[config.mk]
export PLATFORM = asap7
export DESIGN_NAME = instr_fetch_queue
export DESIGN_NICKNAME = d
export VERILOG_FILES = /design/src/rtl/instr_fetch_queue.sv
export SDC_FILE = /design/constraint.sdc
export NUM_CORES = 1
export LEC_CHECK = 0
export ABC_AREA = 1
export BUFFER_PORTS_ARGS = -buffer_cell BUFx2_ASAP7_75t_R
export CAP_MARGIN = 10
export CORE_MARGIN = 1
export CORE_UTILIZATION = 55
export CORNER = TC
export CTS_BUF_LIST = BUFx8_ASAP7_75t_R
export CTS_CLUSTER_SIZE = 30
export DETAILED_ROUTE_END_ITERATION = 7
export HOLD_SLACK_MARGIN = 5.0
export PLACE_DENSITY = 0.78
export SLEW_MARGIN = 20
export SYNTH_ARGS = -nofsm -noshare
export SYNTH_HDL_FRONTEND = slang
export SYNTH_SLANG_ARGS = --single-unit
[constraint.sdc]
# times in ps, capacitances in fF
create_clock -name Clock -period 485 [get_ports Clock]
set_input_delay 48.5 -clock Clock [delete_from_list [all_inputs] [get_ports Clock]]
set_output_delay 48.5 -clock Clock [all_outputs]
set_load 5 [all_outputs]
[src/rtl/instr_fetch_queue.sv]
// Instruction fetch stage: walks a PC through a 1-cycle synchronous ROM into a prefetch FIFO.
// Optional IFQ_PERF_EN macro adds a saturating queue-full stall counter port (stall_cnt).
module instr_fetch_queue #(
  parameter int DATA_W = 16,
  parameter int ADDR_W = 6,
  parameter int DEPTH  = 4
) (
  input  logic                   Clock,
  input  logic                   Resetn,
  input  logic                   Run,
  output logic [ADDR_W-1:0]      rom_addr,
  input  logic [DATA_W-1:0]      rom_data,
  output logic [DATA_W-1:0]      instr,
  output logic [ADDR_W-1:0]      instr_pc,
  output logic                   instr_valid,
  input  logic                   instr_ready,
  input  logic                   redirect,
  input  logic [ADDR_W-1:0]      redirect_pc,
  output logic [$clog2(DEPTH):0] q_count
`ifdef IFQ_PERF_EN
  ,
  output logic [15:0]            stall_cnt
`endif
);

  localparam int PW = $clog2(DEPTH);
  localparam int CW = PW + 1;
  localparam int OW = CW + 1;

  typedef enum logic [1:0] {IDLE, FETCH, REDIR} state_t;

  state_t            state, state_next;
  logic [ADDR_W-1:0] pc, tag;
  logic              inflight;
  logic [PW-1:0]     wr_ptr, rd_ptr, rd_next;
  logic [DATA_W-1:0] mem_data [DEPTH];
  logic [ADDR_W-1:0] mem_pc   [DEPTH];
  logic [OW-1:0]     occupancy;
  logic              room, req, push, pop, head_load;
  logic [DATA_W-1:0] head_data;
  logic [ADDR_W-1:0] head_pc;
  logic [CW-1:0]     count_next;

  assign rom_addr = pc;

  // NOTE: every signal written in an always_comb block gets a default first, so no path leaves it unassigned and no latch is inferred.
  always_comb begin
    state_next = state;
    if (redirect)  state_next = REDIR;
    else if (Run)  state_next = FETCH;
    else           state_next = IDLE;
  end

  always_comb begin
    // A slot is reserved for the word already in flight, so a push can never overflow.
    occupancy  = OW'(q_count) + OW'(inflight);
    room       = occupancy < OW'(DEPTH);
    req        = (state == FETCH) && Run && !redirect && room;
    push       = inflight && !redirect;
    pop        = instr_valid && instr_ready && !redirect;
    count_next = q_count + CW'(push) - CW'(pop);
    rd_next    = rd_ptr + PW'(1);
    head_load  = 1'b0;
    head_data  = rom_data;
    head_pc    = tag;
    if (pop) begin
      if (q_count > CW'(1)) begin
        head_load = 1'b1;
        head_data = mem_data[rd_next];
        head_pc   = mem_pc[rd_next];
      end else begin
        head_load = push;
      end
    end else begin
      head_load = push && (q_count == '0);
    end
  end

  // NOTE: sequential state uses non-blocking assignments so every register samples pre-edge values regardless of statement order.
  always_ff @(posedge Clock or negedge Resetn) begin
    if (!Resetn) begin
      state       <= IDLE;
      pc          <= '0;
      tag         <= '0;
      inflight    <= 1'b0;
      wr_ptr      <= '0;
      rd_ptr      <= '0;
      q_count     <= '0;
      instr_valid <= 1'b0;
      instr       <= '0;
      instr_pc    <= '0;
    end else begin
      state <= state_next;
      if (redirect) begin
        pc          <= redirect_pc;
        inflight    <= 1'b0;
        wr_ptr      <= '0;
        rd_ptr      <= '0;
        q_count     <= '0;
        instr_valid <= 1'b0;
      end else begin
        inflight    <= req;
        q_count     <= count_next;
        instr_valid <= (count_next != '0);
        if (req) begin
          pc  <= pc + ADDR_W'(1);
          tag <= pc;
        end
        if (push) wr_ptr <= wr_ptr + PW'(1);
        if (pop)  rd_ptr <= rd_next;
        if (head_load) begin
          instr    <= head_data;
          instr_pc <= head_pc;
        end
      end
    end
  end

  // NOTE: the storage array has no reset; occupancy and pointers alone define which entries are meaningful.
  always_ff @(posedge Clock) begin
    if (push) begin
      mem_data[wr_ptr] <= rom_data;
      mem_pc[wr_ptr]   <= tag;
    end
  end

`ifdef IFQ_PERF_EN
  always_ff @(posedge Clock or negedge Resetn) begin
    if (!Resetn) begin
      stall_cnt <= '0;
    end else if (redirect) begin
      stall_cnt <= '0;
    end else if ((state == FETCH) && Run && !room && (stall_cnt != 16'hFFFF)) begin
      stall_cnt <= stall_cnt + 16'd1;
    end
  end
`endif

endmodule

==> results of run 1 <==
## through the flow
stage / util / cells / cell area [sq um] / hold slack [ps]
finish: 0.617 / 919 / 109 / 9.31
global route: 0.617 / 919 / 109 / 6.30
CTS: 0.617 / 918 / 109 / 5.54
detailed placement: 0.593 / 886 / 105 / 57.4
global placement: 0.593 / 886 / 105 / 55.9
floorplan: - / 763 / 101 / 27.3
## worst paths after layout
kind / start / to / cells past startpoint
worst max-delay path: inflight / mem_data[0][2] / 5
worst min register to register: rom_addr[3] / rom_addr[3] / 1
worst min-delay path: redirect_pc[4] / rom_addr[4] / 3
worst max register to register: inflight / mem_data[0][2] / 5
max in group asynchronous: Resetn / q_count[0] / 1
min in group asynchronous: Resetn / instr[5] / 1
## cells by family (layout without fill, tap and decap cells)
logic type | after synthesis | in the layout | share of synthesized area
flip-flops | 133 | 133 | 0.433
AO/OA/AOI/OAI | 213 | 213 | 0.227
adder cells (fa/ha/maj) | 1 | 1 | 0.00207
other | 1 | 45 | 0.000443
XOR/XNOR | 5 | 5 | 0.00812
AND/OR/NAND/NOR | 249 | 249 | 0.251
buffers and inverters | 117 | 175 | 0.0788
## Yosys cell counts (2+ instances only)
library cell,number
AND2x4,2
AND2x2,6
NAND3x1,3
XOR2x2,5
OAI22x1,25
NOR2x2,13
NAND2x1,25
OAI21x1,47
NAND2x2,3
NOR3x1,23
BUFx6f,4
INVx2,4
BUFx4f,3
DFFHQNx1,88
AO21x1,97
INVx1,65
BUFx12f,3
OA21x2,21
AND3x1,5
BUFx2,22
AOI21x1,22
BUFx3,14
NOR2x1,168
DFFASRHQNx1,45
## critical path, stage by stage, from the launching register on
cell and delay (ps):
DFFASRHQNx1 91, NOR2x2 31, AND3x1 94, BUFx6f 55, NOR2x1 18, AO21x1 24
## power by group through the flow
stage	combinational (mW)	sequential, mW	clock [mW]
after floorplan	0.313	0.458	0
after global placement	0.364	0.465	0
after detailed placement	0.368	0.467	0
after CTS	0.370	0.458	0.269
after global routing	0.387	0.461	0.279
final	0.367	0.458	0.266
## cells in the final DEF (no fill, tap or decap), types with 2 or more instances in the layout
| cell | instances |
|---|---|
| BUFx3 | 8 |
| XOR2x2 | 5 |
| NAND2x1 | 25 |
| TIEHIx1 | 45 |
| AND2x4 | 2 |
| BUFx8 | 21 |
| NOR3x1 | 23 |
| NOR2x2 | 13 |
| DFFASRHQNx1 | 45 |
| AND2x2 | 6 |
| AOI21x1 | 22 |
| NAND2x2 | 3 |
| OAI21x1 | 47 |
| AO21x1 | 97 |
| BUFx6f | 5 |
| INVx3 | 2 |
| NOR2x1 | 168 |
| INVx2 | 7 |
| DFFHQNx1 | 88 |
| AND3x1 | 5 |
| OAI22x1 | 25 |
| INVx1 | 72 |
| OA21x2 | 21 |
| NAND3x1 | 3 |
| BUFx2 | 59 |
## registers in the layout, summed over array words and instances (netlist names)
| name | cells |
|---|---|
| instr_valid | 1 |
| state | 2 |
| rom_addr | 6 |
| inflight | 1 |
| tag | 6 |
| wr_ptr | 2 |
| instr_pc | 6 |
| q_count | 3 |
| instr | 16 |
| rd_ptr | 2 |
| mem_data | 64 |
| mem_pc | 24 |
## layer usage
layer / vias to the layer above / GRT usage / part of all wire
M1: 2453 / - / -
M3: 338 / 0.194 / 0.50
M2: 3450 / 0.221 / 0.38
M4: 45 / 0.0306 / 0.097
M7: - / 0 / 0
M6: 0 / 0 / 0
M5: 0 / 0.0246 / 0.022
## final cells by class
| cell class | instances | share of cell area |
|---|---|---|
| multi-input combinational | 468 | 0.442 |
| sequential | 133 | 0.392 |
| timing repair buffer | 72 | 0.0526 |
| clock buffer | 21 | 0.0337 |
| inverter | 71 | 0.0297 |
| tap | 98 | 0.0262 |
| tie | 45 | 0.0181 |
| clock inverter | 11 | 0.00509 |
==> metrics, run 1 <==
routed wire length per instance=1.97 um; vias per cell=6.84; Mean Syn Cell Area=0.137 sq um; Core Area=176 sq um; ranking of synthesized cells by area=DFFHQNx1 (26%), DFFASRHQNx1 (17%), NOR2x1 (15%); area of the mapped netlist=98.8 sq um; Seq cells post-synth=133; final worst-path cycle share=0.690; Power Total=1.09 mW; CTS Buf Count=17; Crit path arrival time=390 ps; Max FO, Critical Path=28; M4 routed WL=176 um; Clock Latency Late Sink=62 ps; Crit Path Class=flip-flop to flip-flop; Tightest Pin Transition=214 ps; Synth top area share=0.260; Max Slew Vio Count=0; Max Freq=2990 MHz; Worst EP required=541 ps; synthesis warning total=1; maximum vdd drop=3.55 mV; CTS Hold Bufs=0; Switch Pwr=0.382 mW; cell accounting for the most synthesized area=DFFHQNx1; Final Setup Violations=0; starting density of the core=0.560; CTS tree=built; Max clock buf depth=2; Sw Ratio=0.350; leakage power=86.3 nW; critical path startpoint category=flip-flop; largest net degree at the start of global routing=46; final wirelength=1810 um; Filler Cell Count=894; PortBufs=58; WL M2=684 um; vias in the first global route=6098; H-tree Lvls=4; Slew headroom=0.331; min Tclk post-route=335 ps; status=completed; final worst slack=150 ps; Post-DP HPWL=1210 um; CTS Root Cell=BUFx8; area added between synthesis and finish=10.3%; final net count=836; flip-flop and latch area=42.7 sq um; CTS resizes=0; Internal=0.710 mW; TritonCTS Sinks=133; site row count=49; Setup WS pre-CTS=146 ps; full die area=237 sq um; Mapped Cells=719; # DRC=0; Worst R2R Setup Slack=150 ps; GR Overflow Total=0; post-CTS setup buffer count=0; Pre-antenna DRT Iters=4; Netlist cell types=30; RSZ-0062 raised after global routing=no; Die Y=15.4 um; die width=15.4 um; Post-synth ARST share=0.338; worst min path class=input port to flip-flop; main flop type after synthesis=DFFHQNx1; n_diodes=0; GP Congestion=0.568; boundary pin count=59; M3 routed WL=906 um; Vias=6286; TNS Setup=0 ps; maxcap violations=0; Clk pwr share=0.244; GRT Total Usage=0.0964; share of power burned in registers=0.419; register area share after synthesis=0.433; First DRT Iteration DRCs=122; Antenna Nets Post-Route=0; logic gate share of total power=0.337; Pwr Density=10000 nW/um^2; CP Capture Type=flip-flop; multi-input logic area=48.2 sq um; first-pass GRT wire length=2990 um; share of layout cells above drive strength 1=0.186; clock slew at reported path FFs=15 ps; Hold Fails Final Rpt=0; final setup skew=4.57 ps
Note: power is estimated with default switching activity, not from simulation.
==> run 2, diff against run 1 <==
Settings changed: PLACE_DENSITY 0.78 to 0.81.
Clock period 485 ps to 280 ps, I/O delays scaled along.
==> run 2 against run 1 <==
Against the previous run:
- combinational power is 80% higher
- power is 75% higher
- critical path depth is 4 higher
- via count is 3.8% higher
- first-iteration DRC count is 20% lower
- register-to-register slack worse by 150 ps
- clock skew is 0.61 ps lower
- count of clock-buffer cells in the layout is 3 lower
- critical path type unchanged
- largest cell class unchanged
- highest routed layer unchanged
==> metrics, run 2 (same netlist as run 1, synthesis figures left out) <==
status=completed; Crit Path Class=flip-flop to flip-flop; Crit path arrival time=320 ps (-70 ps); critical path startpoint category=flip-flop; Power Total=1.91 mW (+75%); M3 routed WL=903 um (-0.33%); n_diodes=0 (unchanged); Die Y=15.4 um (unchanged); Pre-antenna DRT Iters=4 (unchanged); CTS tree=built; vias in the first global route=6281 (+3.0%); Vias=6523 (+3.8%); die width=15.4 um (unchanged); area added between synthesis and finish=14.9%; CTS Root Cell=BUFx8; most frequent cells in the layout=NOR2x1 (167), AO21x1 (97), DFFHQNx1 (88); final wirelength=1770 um (-1.8%); hold slack=9.89 ps (+0.584 ps); H-tree Lvls=4 (unchanged); Clock Latency Late Sink=63 ps (about the same); Core Area=176 sq um (unchanged); max FFs per register=64 (unchanged); min Tclk post-route=275 ps (-59.5 ps); final setup skew=3.96 ps (-0.612 ps); site row count=49 (unchanged); maximum vdd drop=5.58 mV (+57%); leakage power=93.5 nW (+8.3%); routed wire length per instance=1.83 um (-7.1%); Post-DP HPWL=1240 um (+2.1%); Max clock buf depth=2 (unchanged); CP Capture Type=flip-flop; final worst-path cycle share=0.982 (+0.293); M4 routed WL=155 um (-12%); final net count=888 (+6.2%); WL M2=664 um (-2.9%); biggest regs=mem_data: 64 flops, mem_pc: 24 flops, instr: 16 flops; Max Slew Vio Count=0 (unchanged); Reg with most FFs=mem_data; Final Setup Violations=0 (unchanged); Tightest Pin Transition=109 ps (-105 ps); largest net degree at the start of global routing=45 (-2.2%); RSZ-0062 raised after global routing=yes; full die area=237 sq um (unchanged); Worst EP required=325 ps (-215 ps); share of layout cells above drive strength 1=0.245 (+0.0588); starting density of the core=0.560 (unchanged); first-pass GRT wire length=2960 um (-1.1%); GR Overflow Total=0 (unchanged); maxcap violations=0 (unchanged); worst min path class=input port to flip-flop; Filler Cell Count=859 (-3.9%); Pwr Density=16800 nW/um^2 (+68%); TritonCTS Sinks=133 (unchanged); # DRC=0 (unchanged); CTS Buf Count=17 (unchanged); boundary pin count=59 (unchanged); Hold Fails Final Rpt=0 (unchanged); Slew headroom=0.658 (+0.327); Antenna Nets Post-Route=0 (unchanged); commonest non-fill, non-tap cell in the layout=NOR2x1; First DRT Iteration DRCs=98 (-20%); GRT Total Usage=0.0947 (-0.00165); Max Freq=3640 MHz (+22%); TNS Setup=0 ps (unchanged); GP Congestion=0.547 (-3.6%); PortBufs=58 (unchanged); clock slew at reported path FFs=17 ps (about the same); vias per cell=6.72 (-1.8%); Max FO, Critical Path=2 (-93%)
==> run 2: cell types whose count changed in the layout (fill, tap and decap cells not counted), sizes merged <==
cell / previous run / this run
INV: 82 / 85
BUF: 93 / 142
==> run 2: layout make-up <==
class / instances / area (sq um) / area share
Multi-Input combinational cell: 468 / 48.3 / 0.426
Sequential cell: 133 / 42.7 / 0.377
Timing Repair Buffer: 124 / 10.2 / 0.0896
Inverter: 71 / 3.24 / 0.0285
Clock buffer: 18 / 3.15 / 0.0278
Tap cell: 98 / 2.86 / 0.0252
Tie cell: 45 / 1.97 / 0.0173
Clock inverter: 14 / 1.04 / 0.00912
==> run 2: path summary, 6_finish.rpt <==
| path | end | start | depth (start not counted) | slack [ps] |
|---|---|---|---|---|
| setup / recovery | instr_valid | instr_valid | 9 | 5 |
| hold / removal | mem_data[0][0] | rom_data[0] | 3 | 10 |
| setup reg to reg | instr_valid | instr_valid | 9 | 5 |
| hold reg to reg | rom_addr[3] | rom_addr[3] | 1 | 56 |
| max in group asynchronous | rom_addr[2] | Resetn | 4 | 213 |
| min in group asynchronous | q_count[2] | Resetn | 4 | 16 |
==> run 2: power breakdown <==
| group | switching, mW | internal [mW] |
|---|---|---|
| clock network | 0.223 | 0.235 |
| logic | 0.385 | 0.274 |
| registers | 0.0764 | 0.713 |
==> run 2: layer usage <==
metal | part of all wire | GRT usage | vias up
M7 | 0 | 0 | -
M6 | 0 | 0 | 0
M5 | 0.028 | 0.0295 | 0
M4 | 0.087 | 0.0262 | 53
M3 | 0.51 | 0.191 | 316
M2 | 0.37 | 0.216 | 3597
M1 | - | - | 2557
==> run 2: through the flow <==
step                      cell area (sq um)  cells  setup WS, ps  utilization
after CTS                               113    968          1.52        0.641
after floorplan                         101    763         -11.4            -
after detailed placement                107    907         -4.82        0.606
final                                   113    971          4.92        0.643
after global placement                  107    907          7.04        0.606
after global routing                    113    971         -5.80        0.643
==> run 2: repair_timing <==
action,in CTS,in global routing
hold endpoints to repair,96,0
setup buffers,0,3
hold buffers,29,0
setup endpoints to repair,1,1
resized for setup,0,0
pin swaps,1,4
==> run 2: worst max-delay path: stages (launching register included) <==
cell and delay [ps]:
DFFASRHQNx1 70, INVx2 17, NAND2x2 17, NOR2x2 13, AOI21x1 19, NOR2x1 21, FAx1 54, NOR2x1 22
AOI21x1 14, OAI21x1 9
==> run 3, diff against run 2 <==
Settings changed: BUFFER_PORTS_ARGS -buffer_cell BUFx2_ASAP7_75t_R to default, DONT_BUFFER_PORTS from default to 1, PLACE_DENSITY 0.81 to 0.75.
Clock period 280 ps to 290 ps, I/O delays scaled along.
==> run 3 against run 2 <==
Against the previous run:
- combinational power is 10% lower
- sequential share of layout area is 0.39 points higher
- die area stayed put
- power is 4.9% lower
- fmax is 2.5% lower
- core utilization is 0.66 points lower
- global-route usage hardly changed
- clock skew is 0.29 ps higher
- worst hold slack worse by 2.6 ps
- non-clock buffer count is 19 lower
- critical path depth stayed put
- flip-flop and latch count stayed put
- largest power group unchanged
==> metrics, run 3 (same netlist as run 1, synthesis figures left out) <==
leakage power=93.4 nW (about the same); Max Slew Vio Count=0 (unchanged); GP Congestion=0.531 (-2.9%); maxcap violations=0 (unchanged); most frequent cells in the layout=NOR2x1 (167), AO21x1 (97), DFFHQNx1 (88); n_diodes=0 (unchanged); full die area=237 sq um (unchanged); boundary pin count=59 (unchanged); M3 Usage GRT=0.190 (-0.000877); multi-input logic area=48.3 sq um (unchanged); Filler Cell Count=848 (-1.3%); Max FO, Critical Path=2 (unchanged); TNS Setup=0 ps (unchanged); final net count=869 (-2.1%); Reg with most FFs=mem_data; Max clock buf depth=2 (unchanged); share of layout cells above drive strength 1=0.226 (-0.0191); max FFs per register=64 (unchanged); worst min path class=input port to flip-flop; grt peak-use layer=M2; die width=15.4 um (unchanged); Post-Layout Cell Count=952 (-2.0%); Antenna Nets Post-Route=0 (unchanged); CP Capture Type=flip-flop; First DRT Iteration DRCs=112 (+14%); Worst EP required=335 ps (+10 ps); GRT Total Usage=0.0945 (-0.000238); cells on worst reg2reg path=9 (unchanged); Max Freq=3540 MHz (-2.5%); area added between synthesis and finish=13.7%; TritonCTS Sinks=133 (unchanged); PortBufs=0 (-100%); largest net degree at the start of global routing=46 (+2.2%); site row count=49 (unchanged); starting density of the core=0.560 (unchanged); maximum vdd drop=4.33 mV (-22%); Slew headroom=0.316 (-0.342); GR Overflow Total=0 (unchanged); Pwr Density=16100 nW/um^2 (-3.9%); Worst setup startpoint=instr_valid; biggest regs=mem_data: 64 flops, mem_pc: 24 flops, instr: 16 flops; routed wire length per instance=1.89 um (+3.3%); Post-DP HPWL=1200 um (-2.9%); GR Layer Usage M2=0.212 (-0.00355); final worst-path cycle share=0.973 (-0.00926); Power Total=1.81 mW (-4.9%); Crit path arrival time=327 ps (+7 ps); RR Startpoint=instr_valid; M4 usage=0.0339 (+0.00766); Core Area=176 sq um (unchanged); first-pass GRT wire length=2940 um (-0.41%); critical path startpoint category=flip-flop; commonest non-fill, non-tap cell in the layout=NOR2x1; clock slew at reported path FFs=16 ps (about the same); vias in the first global route=6121 (-2.5%); final wirelength=1800 um (+1.2%); Clock Latency Late Sink=62 ps (about the same); status=completed; Hold Fails Final Rpt=0 (unchanged); CTS Buf Count=17 (unchanged); flip-flop and latch area=42.7 sq um (unchanged); Worst R2R Setup Slack=8 ps (+3 ps); Final Setup Violations=0 (unchanged); min Tclk post-route=282 ps (+7.14 ps); Hold Crit Depth=4 (+1); Hold EP=rom_addr[0]; Crit Path Class=flip-flop to flip-flop; vias per cell=6.67 (-0.65%); Vias=6354 (-2.6%); CTS Root Cell=BUFx8; # DRC=0 (unchanged); H-tree Lvls=4 (unchanged); beginning of the worst hold path=redirect_pc[0]; Pre-antenna DRT Iters=3 (-1); Cells after DPL=848 (-6.5%); capture point of the worst reg-to-reg path=instr_valid; Die Y=15.4 um (unchanged); Tightest Pin Transition=219 ps (+110 ps); CTS tree=built; final setup skew=4.25 ps (+0.291 ps)
## run 3: how the worst max path moves through the flow
stage	to	slack, ps	cells after the start
2_1_floorplan	instr_valid	-1	9
3_3_place_gp	instr_valid	14	9
3_5_place_dp	instr_valid	0.3	9
4_1_cts	instr_valid	1	9
5_1_grt	instr_valid	-0.9	9
6_report	instr_valid	8	9
## run 3: area by class of cell
type                            instances  area share
Clock buffer                           21      0.0327
Clock inverter                         11     0.00636
Tie cell                               45      0.0175
Timing Repair Buffer                  105      0.0783
Tap cell                               98      0.0255
Multi-Input combinational cell        468       0.430
Sequential cell                       133       0.380
Inverter                               71      0.0288
## run 3: critical path, cell delays in order, from the launching register on
cell         delay, ps
DFFASRHQNx1         71
INVx2               18
NAND2x2             17
NOR2x2              13
AOI21x1             20
NOR2x1              20
FAx1                56
NOR2x1              23
AOI21x1             16
OAI21x1             11
## run 3: per-stage QoR
stage	worst slack, ps	hold WS (ps)	cell area [sq um]	utilization
finish	7.79	7.31	112	0.636
global route	-0.923	5.22	112	0.636
CTS	1.09	5.62	112	0.634
detailed placement	0.298	9.04	103	0.581
global placement	14.0	9.20	103	0.581
floorplan	-1.40	7.84	101	-
## run 3: power by group
part	switching (mW)	total [mW]	leakage, nW	internal (mW)
registers	0.0741	0.763	26.7	0.689
clock network	0.203	0.459	5.70	0.255
logic	0.361	0.591	61.0	0.230
total	0.639	1.81	93.4	1.17
## run 3: repair_timing
item	4_1_cts	5_1_grt
hold endpoints to repair	141	1
endpoints found under the setup margin	0	1
setup buffers	0	3
hold buffers	68	1
gates resized for setup	0	1
## run 3: per-layer routing
layer  vias to the layer above  wire length, um
M5                           0               46
M2                        3490              689
M7                           -                0
M3                         301              894
M4                          44              164
M1                        2519                -
M6                           0                0
